--- src/rtl/ay_seq_pkg.sv ---
// rtl/ay_seq_pkg.sv - shared types and constants for the AY bus sequencer
// Contents: FSM state enum, AY bus op codes, config/SAA-select byte constants,
// default strobe timing, and a config-byte decode helper. No ports.

package ay_seq_pkg;

    typedef enum logic [2:0] {
        ST_IDLE      = 3'd0,
        ST_SETUP     = 3'd1,
        ST_STROBE    = 3'd2,
        ST_HOLD      = 3'd3,
        ST_WAIT_IDLE = 3'd4
    } ay_state_t;

    // Encoded as {bdir, bc1} once qualified by asel.
    typedef enum logic [1:0] {
        OP_IDLE    = 2'b00,
        OP_READ    = 2'b01,
        OP_DATA_WR = 2'b10,
        OP_ADDR_WR = 2'b11
    } ay_op_t;

    localparam logic [7:0] SAA_SEL_VALUE = 8'hF7;
    localparam logic [7:0] CFG_MASK      = 8'hF8;

    localparam int DEF_T_SETUP = 2;
    localparam int DEF_T_PULSE = 4;
    localparam int DEF_T_HOLD  = 2;

    localparam int CNT_W = 8;

    // Address-register values F8..FF are intercepted as sequencer config.
    function automatic logic is_cfg_value(input logic [7:0] v);
        return (v & CFG_MASK) == CFG_MASK;
    endfunction

endpackage

--- src/rtl/ay_sync.sv ---
// rtl/ay_sync.sv - two-flop single-bit synchroniser
// Ports: fclk (clock), ayres_n (async active-low reset), d (async input),
// q (synchronised output, resets to 0).

module ay_sync (
    input  logic fclk,
    input  logic ayres_n,
    input  logic d,
    output logic q
);

    logic meta;

    always_ff @(posedge fclk or negedge ayres_n) begin
        if (!ayres_n) begin
            meta <= 1'b0;
            q    <= 1'b0;
        end else begin
            meta <= d;
            q    <= meta;
        end
    end

endmodule

--- src/rtl/ay_bus_sequencer.sv ---
// rtl/ay_bus_sequencer.sv - translates raw AY bus cycles into timed YM/SAA chip cycles
// Ports: fclk/ayres_n clock and async reset; bdir/bc1/asel/ayd_in raw AY bus in,
// ayd_out/ayd_oe read data back to the AY bus; mode_enable_saa/mode_enable_ymfm
// static mode straps; d_in/d_out/d_oe internal chip data bus; ymcs1_n/ymcs2_n/
// ymrd_n/ymwr_n/yma0 YM chip controls; saacs_n/saawr_n/saaa0 SAA chip controls;
// busy high whenever the sequencer is not idle.

module ay_bus_sequencer
    import ay_seq_pkg::*;
#(
    // All three must be at least 1.
    parameter int T_SETUP = DEF_T_SETUP,
    parameter int T_PULSE = DEF_T_PULSE,
    parameter int T_HOLD  = DEF_T_HOLD
) (
    input  logic       fclk,
    input  logic       ayres_n,
    input  logic       bdir,
    input  logic       bc1,
    input  logic       asel,
    input  logic [7:0] ayd_in,
    output logic [7:0] ayd_out,
    output logic       ayd_oe,
    input  logic       mode_enable_saa,
    input  logic       mode_enable_ymfm,
    input  logic [7:0] d_in,
    output logic [7:0] d_out,
    output logic       d_oe,
    output logic       ymcs1_n,
    output logic       ymcs2_n,
    output logic       ymrd_n,
    output logic       ymwr_n,
    output logic       yma0,
    output logic       saacs_n,
    output logic       saawr_n,
    output logic       saaa0,
    output logic       busy
);

    localparam logic [CNT_W-1:0] LD_SETUP = CNT_W'(T_SETUP - 1);
    localparam logic [CNT_W-1:0] LD_PULSE = CNT_W'(T_PULSE - 1);
    localparam logic [CNT_W-1:0] LD_HOLD  = CNT_W'(T_HOLD - 1);

    logic   bdir_s, bc1_s, asel_s;
    ay_op_t code;

    ay_state_t        state_q, state_d;
    logic [CNT_W-1:0] cnt_q, cnt_d;
    ay_op_t           op_q, op_d;
    logic [7:0]       lat_q, lat_d;
    logic             chip_sel_q, chip_sel_d;
    logic             rd_stat_q, rd_stat_d;
    logic             saa_mode_q, saa_mode_d;
    logic [7:0]       rd_latch_q, rd_latch_d;
    logic             start;

    logic       active_d, pulse_d, is_rd_d, ym_d, saa_d;
    logic       ymcs1_n_d, ymcs2_n_d, ymrd_n_d, ymwr_n_d, yma0_d;
    logic       saacs_n_d, saawr_n_d, saaa0_d, d_oe_d;
    logic [7:0] d_out_d;

    ay_sync u_sync_bdir (.fclk(fclk), .ayres_n(ayres_n), .d(bdir), .q(bdir_s));
    ay_sync u_sync_bc1  (.fclk(fclk), .ayres_n(ayres_n), .d(bc1),  .q(bc1_s));
    ay_sync u_sync_asel (.fclk(fclk), .ayres_n(ayres_n), .d(asel), .q(asel_s));

    assign code = asel_s ? ay_op_t'({bdir_s, bc1_s}) : OP_IDLE;

    always_ff @(posedge fclk or negedge ayres_n) begin
        if (!ayres_n) begin
            state_q    <= ST_IDLE;
            cnt_q      <= '0;
            op_q       <= OP_IDLE;
            lat_q      <= 8'h00;
            chip_sel_q <= 1'b0;
            rd_stat_q  <= 1'b0;
            saa_mode_q <= 1'b0;
            rd_latch_q <= 8'hFF;
        end else begin
            state_q    <= state_d;
            cnt_q      <= cnt_d;
            op_q       <= op_d;
            lat_q      <= lat_d;
            chip_sel_q <= chip_sel_d;
            rd_stat_q  <= rd_stat_d;
            saa_mode_q <= saa_mode_d;
            rd_latch_q <= rd_latch_d;
        end
    end

    always_comb begin
        state_d    = state_q;
        cnt_d      = cnt_q;
        op_d       = op_q;
        lat_d      = lat_q;
        chip_sel_d = chip_sel_q;
        rd_stat_d  = rd_stat_q;
        saa_mode_d = saa_mode_q;
        rd_latch_d = rd_latch_q;
        start      = 1'b0;

        case (state_q)
            ST_IDLE: start = (code != OP_IDLE);
            ST_SETUP: begin
                if (cnt_q == '0) begin
                    state_d = ST_STROBE;
                    cnt_d   = LD_PULSE;
                end else begin
                    cnt_d = cnt_q - 1'b1;
                end
            end
            ST_STROBE: begin
                if (cnt_q == '0) begin
                    if (op_q == OP_READ && !saa_mode_q) begin
                        rd_latch_d = d_in;
                    end
                    state_d = ST_HOLD;
                    cnt_d   = LD_HOLD;
                end else begin
                    cnt_d = cnt_q - 1'b1;
                end
            end
            ST_HOLD: begin
                if (cnt_q == '0) begin
                    state_d = ST_WAIT_IDLE;
                end else begin
                    cnt_d = cnt_q - 1'b1;
                end
            end
            ST_WAIT_IDLE: begin
                // A new, different code with no idle gap starts the next op.
                if (code == OP_IDLE) begin
                    state_d = ST_IDLE;
                end else begin
                    start = (code != op_q);
                end
            end
            default: state_d = ST_IDLE;
        endcase

        if (start) begin
            op_d  = code;
            lat_d = ayd_in;
            if (code == OP_ADDR_WR && is_cfg_value(ayd_in)) begin
                chip_sel_d = ayd_in[0] & mode_enable_ymfm;
                rd_stat_d  = ayd_in[1];
                saa_mode_d = 1'b0;
                state_d    = ST_WAIT_IDLE;
            end else if (code == OP_ADDR_WR && ayd_in == SAA_SEL_VALUE && mode_enable_saa) begin
                saa_mode_d = 1'b1;
                state_d    = ST_WAIT_IDLE;
            end else begin
                // The SAA is write-only: a read in SAA mode runs the timing
                // with no chip activity and returns all-ones.
                if (code == OP_READ && saa_mode_q) begin
                    rd_latch_d = 8'hFF;
                end
                state_d = ST_SETUP;
                cnt_d   = LD_SETUP;
            end
        end
    end

    // Chip controls are decoded from next-state values and registered so the
    // pins are glitch-free yet change on the same edge as the state.
    always_comb begin
        active_d  = (state_d == ST_SETUP) || (state_d == ST_STROBE) || (state_d == ST_HOLD);
        pulse_d   = (state_d == ST_STROBE);
        is_rd_d   = (op_d == OP_READ);
        ym_d      = active_d && !saa_mode_d;
        saa_d     = active_d && saa_mode_d && !is_rd_d;

        ymcs1_n_d = !(ym_d && !chip_sel_d);
        ymcs2_n_d = !(ym_d && chip_sel_d);
        ymwr_n_d  = !(ym_d && pulse_d && !is_rd_d);
        ymrd_n_d  = !(ym_d && pulse_d && is_rd_d);
        yma0_d    = 1'b0;
        if (ym_d) begin
            case (op_d)
                OP_ADDR_WR: yma0_d = 1'b0;
                OP_DATA_WR: yma0_d = 1'b1;
                default:    yma0_d = !rd_stat_d;
            endcase
        end

        saacs_n_d = !saa_d;
        saawr_n_d = !(saa_d && pulse_d);
        saaa0_d   = saa_d && (op_d == OP_ADDR_WR);

        d_oe_d    = active_d && !is_rd_d;
        d_out_d   = d_oe_d ? lat_d : 8'h00;
    end

    always_ff @(posedge fclk or negedge ayres_n) begin
        if (!ayres_n) begin
            ymcs1_n <= 1'b1;
            ymcs2_n <= 1'b1;
            ymwr_n  <= 1'b1;
            ymrd_n  <= 1'b1;
            yma0    <= 1'b0;
            saacs_n <= 1'b1;
            saawr_n <= 1'b1;
            saaa0   <= 1'b0;
            d_oe    <= 1'b0;
            d_out   <= 8'h00;
        end else begin
            ymcs1_n <= ymcs1_n_d;
            ymcs2_n <= ymcs2_n_d;
            ymwr_n  <= ymwr_n_d;
            ymrd_n  <= ymrd_n_d;
            yma0    <= yma0_d;
            saacs_n <= saacs_n_d;
            saawr_n <= saawr_n_d;
            saaa0   <= saaa0_d;
            d_oe    <= d_oe_d;
            d_out   <= d_out_d;
        end
    end

    // Live chip data is only forwarded while a YM read strobe is active.
    assign ayd_out = (state_q == ST_STROBE && !saa_mode_q) ? d_in : rd_latch_q;
    assign ayd_oe  = (state_q != ST_IDLE) && (op_q == OP_READ) && (code == OP_READ);
    assign busy    = (state_q != ST_IDLE);

endmodule

--- config.mk ---
export PLATFORM = ihp-sg13g2
export DESIGN_NAME = ay_bus_sequencer
export DESIGN_NICKNAME = d
export VERILOG_FILES = /design/src/rtl/ay_seq_pkg.sv /design/src/rtl/ay_sync.sv /design/src/rtl/ay_bus_sequencer.sv
export SDC_FILE = /design/constraint.sdc
export NUM_CORES = 1
export LEC_CHECK = 0
export BUFFER_PORTS_ARGS = -buffer_cell sg13g2_buf_2
export CORE_ASPECT_RATIO = 0.6
export CORE_MARGIN = 20
export CORE_UTILIZATION = 45
export CTS_CLUSTER_SIZE = 4
export DETAILED_ROUTE_END_ITERATION = 12
export HOLD_SLACK_MARGIN = 0.03
export PLACE_DENSITY = 0.68
export SLEW_MARGIN = 10
export SYNTH_ARGS = -nofsm -noshare
export SYNTH_HDL_FRONTEND = slang
export SYNTH_SLANG_ARGS = --single-unit
--- constraint.sdc ---
create_clock -name fclk -period 1.4 [get_ports fclk]
set_input_delay 0.28 -clock fclk [delete_from_list [all_inputs] [get_ports fclk]]
set_output_delay 0.28 -clock fclk [all_outputs]
set_load 0.01 [all_outputs]
After elaboration in Yosys (flattened, before gate mapping)
Index checks and enable logic that the tools add are counted.

Equality and inequality tests: 16. Add/sub/neg operators: 1. Muxes and demuxes: 38. Reductions and logical operators: 37. Bitwise gates (word level): 1.

Operator list (number): 8-bit 2-to-1 mux (16); 8-bit case mux with 3 select lines (1); 3-bit 2-to-1 mux (7); 1-bit logical AND (19); 3-bit case mux with 5 select lines (1); 3-bit by 2-bit equality test with 1-bit output (second input constant) (4); 1-bit logical NOT (11); 1-bit 2-to-1 mux (9); 8-bit equality test (second input constant) (1); 8-bit logical NOT (1); 8-bit by 1-bit subtractor with 8-bit output (second input constant) (1); 2-bit by 1-bit equality test with 1-bit output (second input constant) (3); 2-bit equality test (second input constant) (3); 3-bit by 1-bit equality test with 1-bit output (second input constant) (2); 5-bit equality test (second input constant) (1); 2-bit 2-to-1 mux (2); 1-bit case mux with 2 select lines (2); 3-bit equality test (second input constant) (1); 3-bit logical NOT (1); 3-bit nonzero test (1); 2-bit logical NOT (1); 1-bit logical OR (2); 2-bit inequality test (1); 2-bit nonzero test (1); 1-bit AND (1).

Input bits: 23. Flip-flop bits (word level): 55. Logic and storage cells: 117.

Logic depth before layout (Yosys ltp)
Gate-level depths: netlist (run 1).

Depth in word-level cells: 14. Gate-level depth with buffers: 9.

By module
Synthesis (run 1) repeated with hierarchy kept, for this count alone.

Cells, all modules: 243. Area, all modules: 4503.2 um^2.

By module, submodules not included: ay_bus_sequencer (cells an instance 237, seq. area each 2400.5 um^2, area each 4209.3 um^2, times used 1); ay_sync (cells an instance 2, seq. area each 98.0 um^2, area each 98.0 um^2, times used 3).

Worst setup path after synthesis (run 1)
OpenSTA, ideal clock, no wires.

Path kind: reg-to-reg. From: reg u_sync_bdir.q. To: reg saacs_n. Stages on the path, launching flop included: 10. Arrival: 1.149 ns. Path slack: 0.135 ns. Path buffers: 2. Period minus slack after synthesis: 1.265 ns. Cells stage by stage: dfrbpq_1 -> nand2b_1 -> a21oi_1 -> o21ai_1 -> nand2_2 -> buf_8 -> mux2_2 -> a21oi_2 -> buf_8 -> and2_1.

Word-level cells in the longest chain between the ends: 13. Elaborated cells on any way between the ends: 29. Those cells by class: eq/ne: 6; mux: 12; reduce/logical: 11.

Ends and longest elaborated chain: start: declaration (RTL line ay_sync.sv:9) `output logic q`; start signal: assignment (RTL line ay_sync.sv:20) `q <= meta;`; 2-bit 2-to-1 mux * (RTL line ay_bus_sequencer.sv:66) `assign code = asel_s ? ay_op_t'({bdir_s, bc1_s}) : OP_IDLE;`; 2-bit equality test (RTL line ay_bus_sequencer.sv:143, ay_bus_sequencer.sv:148); 1-bit logical AND (2 in series) (RTL line ay_bus_sequencer.sv:148) `end else if (code == OP_ADDR_WR && ayd_in == SAA_SEL_VALUE && mode_enable_saa) begin`; 3-bit 2-to-1 mux (RTL line ay_bus_sequencer.sv:148); 3-bit 2-to-1 mux (RTL line ay_bus_sequencer.sv:143) `if (code == OP_ADDR_WR && is_cfg_value(ayd_in)) begin`; 3-bit 2-to-1 mux (RTL line ay_bus_sequencer.sv:140) `if (start) begin`; 3-bit by 1-bit equality test with 1-bit output / 3-bit by 2-bit equality test with 1-bit output (equally long branches) (RTL line ay_bus_sequencer.sv:166) `active_d = (state_d == ST_SETUP) || (state_d == ST_STROBE) || (state_d == ST_HOLD);`; 1-bit logical OR (2 in series) (RTL line ay_bus_sequencer.sv:166); 1-bit logical AND (RTL line ay_bus_sequencer.sv:170) `saa_d = active_d && saa_mode_d && !is_rd_d;`; 1-bit logical AND * (RTL line ay_bus_sequencer.sv:170); 1-bit logical NOT * (RTL line ay_bus_sequencer.sv:185) `saacs_n_d = !saa_d;`; end signal: assignment (RTL line ay_bus_sequencer.sv:211) `saacs_n <= saacs_n_d;`; end: declaration (RTL line ay_bus_sequencer.sv:34) `output logic saacs_n,`.

Every way passes the cells marked *; elsewhere a longest branch is shown, timed or not.

Final worst setup path (run 1)
From: reg state_q[1]. To: out ayd_out[7].

Word-level cells in the longest chain between the ends: 3.

Ends and longest elaborated chain: start: declaration (RTL line ay_bus_sequencer.sv:47) `ay_state_t state_q, state_d;`; start signal: assignment (RTL line ay_bus_sequencer.sv:79) `state_q <= state_d;`; 3-bit by 2-bit equality test with 1-bit output (RTL line ay_bus_sequencer.sv:220) `assign ayd_out = (state_q == ST_STROBE && !saa_mode_q) ? d_in : rd_latch_q;`; 1-bit logical AND (RTL line ay_bus_sequencer.sv:220); 8-bit 2-to-1 mux (RTL line ay_bus_sequencer.sv:220); end: declaration (RTL line ay_bus_sequencer.sv:22) `output logic [7:0] ayd_out,`.

Every way passes these cells.

==> results.yml, run 1 <==
power_and_ir_drop:
  ir_worst_vdd_mv: 9.50
  p_total_mw: 4.88
  leakage_nw: 271
  p_per_area_nw_per_um2: 911
detailed_routing:
  vias_per_cell: 5.70
  wl_per_cell_um: 24.5
  ant_nets: 0
  drtIter0Drc: 40
  drc: 0
  routed_wl_mm: 7.97
  drt_pass1_iterations: 4
  via_count: 1859
sta:
  finalCritPeriodShare_pct: 97.1
  drv_fanout: 0
  setup_slack_ps: 40.2
  setup_viol: 0
  maxSlewViolCount: 0
  finalCriticalPeriod_ps: 1360
  tns_ps: 0
  clock_skew_ps: 6.50
  rsz0062_at_grt: "true"
  fmax_mhz: 735
  slew_headroom_pct: 89.7
  tightestPinTransition_ps: 258
  hold_viol_final: 0
logic_synthesis:
  ys_ff_latch: 55
  syn_area_per_cell_um2: 18.8
  syn_inst: 237
  syn_area_um2: 4470
  synth_seq_area_share_pct: 60.3
  yosys_warnings: 1
  yosys.cell_types.count: 31
  syn_nets: 260
  synth_flop_cell: "dfrbpq_1"
global_route:
  antenna_found_initial: 0
  gr-usage-all-layers_pct: 5.57
  grt-ovfl-total: 0
  grt_max_degree: 9
  grt_pass1_vias: 1971
  grt_pass1_wl_mm: 12.2
setup_path:
  start_kind: "flip-flop"
  critPathArrivalTime_ps: 1080
  cp-end-kind: "output port"
  critPathRequiredTime_ps: 1120
  cp_max_fo: 8
  path_class: "reg2out"
clocking:
  cts_inserted_buffers: 9
  cts_tree: "built"
  clk_latency_ps: 240
  cts-htree-levels: 3
  path_clk_slew_ps: 50
  clock-root-buffer: "buf_4"
  clock-sinks: 55
  clockBufferDepth: 2
  ctsHoldBuffers: 0
placed_design:
  place_inst: 307
  dp_hpwl_mm: 6.23
  dpl_worst_slack_ps: 62.1
  io_buffers: 49
  globalplace.congestion: 0.513
layout:
  layout-drive-gt1-share_pct: 31.0
  antenna_cells: 0
  final_cell_count_no_fill: 326
  final_cell_mix: "buf_2 (53), dfrbpq_1 (52), buf_1 (29)"
  syn_to_final_growth_pct: 19.9
  nets: 350
  layout_commonest_cell: "buf_2"
  fin_util_pct: 58.2
outcome:
  status: "completed"
floorplan:
  initial_core_util_pct: 48.5
  rows: 19
  dieWidth_um: 169
  die_area_um2: 19800
  io_pins: 50
  die_h_um: 117
  tap_cells: 0
  core_area_um2: 9200
min_path:
  hold_class: "in2reg"
job:
  drv_cap: 0
-- state kept, by name (all words and copies together), names as in the netlist, 2 cells and up --
register    cells
rd_latch_q      8
op_q            2
cnt_q           8
lat_q           8
d_out           8
state_q         3
-- metrics by stage --
stage               hold slack (ps)  cell area [um^2]
floorplan                       184              4470
global placement                186              5030
detailed placement              186              5030
CTS                             114              5250
global route                   94.2              5360
finish                          126              5360
-- area by class of cell --
cell class                 count  area (um^2)
timing repair buffer          88          806
inverter                      19          105
sequential                    55         2700
multi-input combinational    154         1610
clock inverter                 1         5.44
fill                         491         3850
clock buffer                   9          131
-- synthesized netlist by cell type (all sizes together) (4+ instances only) --
master	n	area share, %
a21oi	27	5.6
nor2	24	4.1
or2	4	0.81
buf	9	2.5
nor3	9	2.0
o21ai	9	1.8
nand2b	22	4.5
inv	19	2.3
dfrbpq	55	60
mux2	15	6.5
nand2	15	2.6
and2	11	2.2
-- layer usage --
metal   track usage [%]  up-vias  routed length (um)
Metal5                0        -                   0
Metal4                0        0                  57
Metal3             10.5       14                4090
Metal2             11.9      838                3830
Metal1                -     1007                   -
-- path summary, 6_finish.rpt --
path                                 startpoint          endpoint  slack, ps  depth (start not counted)
min in group asynchronous               ayres_n          lat_q[6]        240                          1
worst max register to register       state_q[1]          d_out[4]         90                          9
max in group asynchronous               ayres_n          cnt_q[4]        730                          3
worst min register to register  u_sync_bc1.meta      u_sync_bc1.q        190                          0
worst min-delay path                       asel  u_sync_asel.meta        130                          1
worst max-delay path                 state_q[1]        ayd_out[7]         40                          6
-- critical path, cell delays in order, from the launching register on --
cell and delay (ps):
dfrbpq_2 220, buf_8 80, nand2_2 40, or3_1 190, buf_8 120, a21oi_1 90, buf_2 100
-- cell families after synthesis --
kind of cell | share of synthesized area [%]
xor gates and xnor gates | 0.325
AOI/OAI and AO/OA | 8.53
and+or+nand+nor | 19.5
muxes | 6.50
buffers and inverters | 4.83
DFF | 60.3
-- power by group --
part / switching [mW] / internal (mW)
clock: 0.317 / 0.239
combinational: 0.717 / 0.723
sequential: 0.140 / 2.75
total: 1.17 / 3.71
-- repair_timing --
| action | 4_1_cts | 5_1_grt |
|---|---|---|
| setup endpoints to repair | 8 | 27 |
| resized for setup | 11 | 16 |
| pin swaps | 1 | 8 |
| setup buffers | 4 | 5 |
| hold endpoints to repair | 0 | 0 |
(Power assumes the default switching activity.)
==> inputs of run 2 (changes only) <==
- CORE_MARGIN: 20 -> default
- PLACE_DENSITY: 0.68 -> default
- PLACE_DENSITY_LB_ADDON: default -> 0.1
==> results.yml, run 2 (synthesized netlist as in run 1, its figures left out) <==
outcome:
  status: "complete, but fails checks"
  violations: "setup timing"
setup_path:
  cpLargestDelayFamily: "simple AND/OR/NAND/NOR gates"
  cp_max_fo: 5
  reg2reg_to: "saawr_n"
  start_kind: "flip-flop"
  cp-end-kind: "flip-flop"
  critPathMostFrequentCell: "and3_1"
  critPathRequiredTime_ps: 1520
  slowest_delay_ps: 220
  slowest_stage: "mux2_2"
  critPathArrivalTime_ps: 1530
  critical_path.cell_chain: "buf_8, nor2_2, and3_1, o21ai_1, nand2_2, mux2_2, a21oi_2, buf_2, and3_1"
  rr_startpoint: "state_q[1]"
  reg2reg_slack_ps: -10
  path_class: "reg2reg"
  critPathCapture: "saawr_n"
  rr_worst_depth: 9
  path_buf_inv: 2
  crit_path_start: "state_q[1]"
  cp.depth: 9
layout:
  final_cell_count_no_fill: 332
  ff_latch_area_um2: 2700
  antenna_cells: 0
  fillCellCount: 538
  multi_input_comb_area_um2: 1630
  final_cell_mix: "buf_2 (55), dfrbpq_1 (53), buf_1 (31)"
  layout-drive-gt1-share_pct: 32.5
  layout_commonest_cell: "buf_2"
  syn_to_final_growth_pct: 22.7
  nets: 356
global_route:
  gr-usage-all-layers_pct: 5.89
  antenna_found_initial: 0
  grt_pass1_vias: 2012
  grt-ovfl-total: 0
  grt_pass1_wl_mm: 11.8
  grt_max_degree: 9
detailed_routing:
  ant_nets: 0
  via_count: 1855
  drc: 0
  wl_per_cell_um: 23.5
  routed_wl_mm: 7.81
  drtIter0Drc: 130
  vias_per_cell: 5.59
  drt_pass1_iterations: 4
floorplan:
  die_area_um2: 18400
  io_pins: 50
  core_area_um2: 9690
  initial_core_util_pct: 46.1
  tap_cells: 0
  dieWidth_um: 164
  rows: 20
  die_h_um: 112
power_and_ir_drop:
  combinationalPowerShare_pct: 30.6
  p_per_area_nw_per_um2: 905
  p_sw_share_pct: 23.8
  clock_power_share_pct: 11.1
  internal-power_mw: 3.78
  pwr-share-seq_pct: 58.2
  switchingPower_mw: 1.18
  leakage_nw: 293
  p_total_mw: 4.96
  ir_worst_vdd_mv: 10.4
sta:
  slew_headroom_pct: 90.4
  setup_viol: 1
  maxSlewViolCount: 0
  clock_skew_ps: 5.85
  tightestPinTransition_ps: 241
  rsz0062_at_grt: "true"
  finalCritPeriodShare_pct: 101
  drv_fanout: 0
  fmax_mhz: 708
  setup_slack_ps: -12.5
  hold_viol_final: 0
  finalCriticalPeriod_ps: 1410
clocking:
  clk_latency_ps: 240
  clockBufferDepth: 2
  cts-htree-levels: 3
  clock-root-buffer: "buf_4"
  cts_inserted_buffers: 9
  path_clk_slew_ps: 50
  clock-sinks: 55
  cts_tree: "built"
placed_design:
  io_buffers: 49
  place_inst: 304
  globalplace.congestion: 0.510
  dp_hpwl_mm: 5.74
min_path:
  hold_depth: 1
  hold_class: "in2reg"
job:
  drv_cap: 0
-- run 2: cell type report --
class	count	area share (%)
inverter	19	1.92
timing repair buffer	94	16.6
clock inverter	1	0.0993
clock buffer	9	2.38
sequential	55	49.2
multi-input combinational	154	29.7
-- run 2: stage by stage --
step                setup TNS [ps]  area [um^2]  worst slack [ps]  util [%]  hold WS (ps)
floorplan                        0         4470               135         -           184
global placement                 0         5020              73.4      51.8           185
detailed placement               0         5020              50.3      51.8           184
CTS                          -32.1         5210             -10.7      53.7           108
global route                 -1250         5480              -111      56.6          87.5
finish                       -12.5         5480             -12.5      56.6           127
-- run 2: layer usage --
metal | global-route usage [%] | vias up | routed length, um | part of all wire, %
Metal1 | - | 1022 | - | -
Metal2 | 12.1 | 813 | 3710 | 48
Metal3 | 11.5 | 17 | 3970 | 51
Metal4 | 0 | 3 | 90 | 1.2
Metal5 | 0 | - | 35 | 0.45
-- run 2: worst register-to-register path, stage delays in order, from the launching register on --
cell	delay [ps]
dfrbpq_2	210
buf_8	80
nor2_2	80
and3_1	140
o21ai_1	110
nand2_2	90
mux2_2	220
a21oi_2	130
buf_2	110
and3_1	120
-- run 2: power groups by stage --
stage                     Clock (mW)  Combinational (mW)  Sequential (mW)
final                          0.552                1.52             2.89
after detailed placement           0                1.31             2.90
after global routing           0.637                1.69             2.92
after floorplan                    0               0.874             2.89
after global placement             0                1.31             2.90
after CTS                      0.581                1.35             2.88
-- run 2: how the worst min path moves through the flow --
stage	start	to	slack, ps
after detailed placement	u_sync_bdir.meta	u_sync_bdir.q	180
after CTS	asel	u_sync_asel.meta	110
after global placement	u_sync_bdir.meta	u_sync_bdir.q	190
after floorplan	u_sync_asel.meta	u_sync_asel.q	180
after global routing	bc1	u_sync_bc1.meta	90
final	asel	u_sync_asel.meta	130
-- run 2: timing repair --
action	4_1_cts	5_1_grt
pin swaps	1	10
hold buffers	0	0
endpoints found under the setup margin	8	37
setup buffers	4	14
resized for setup	9	26
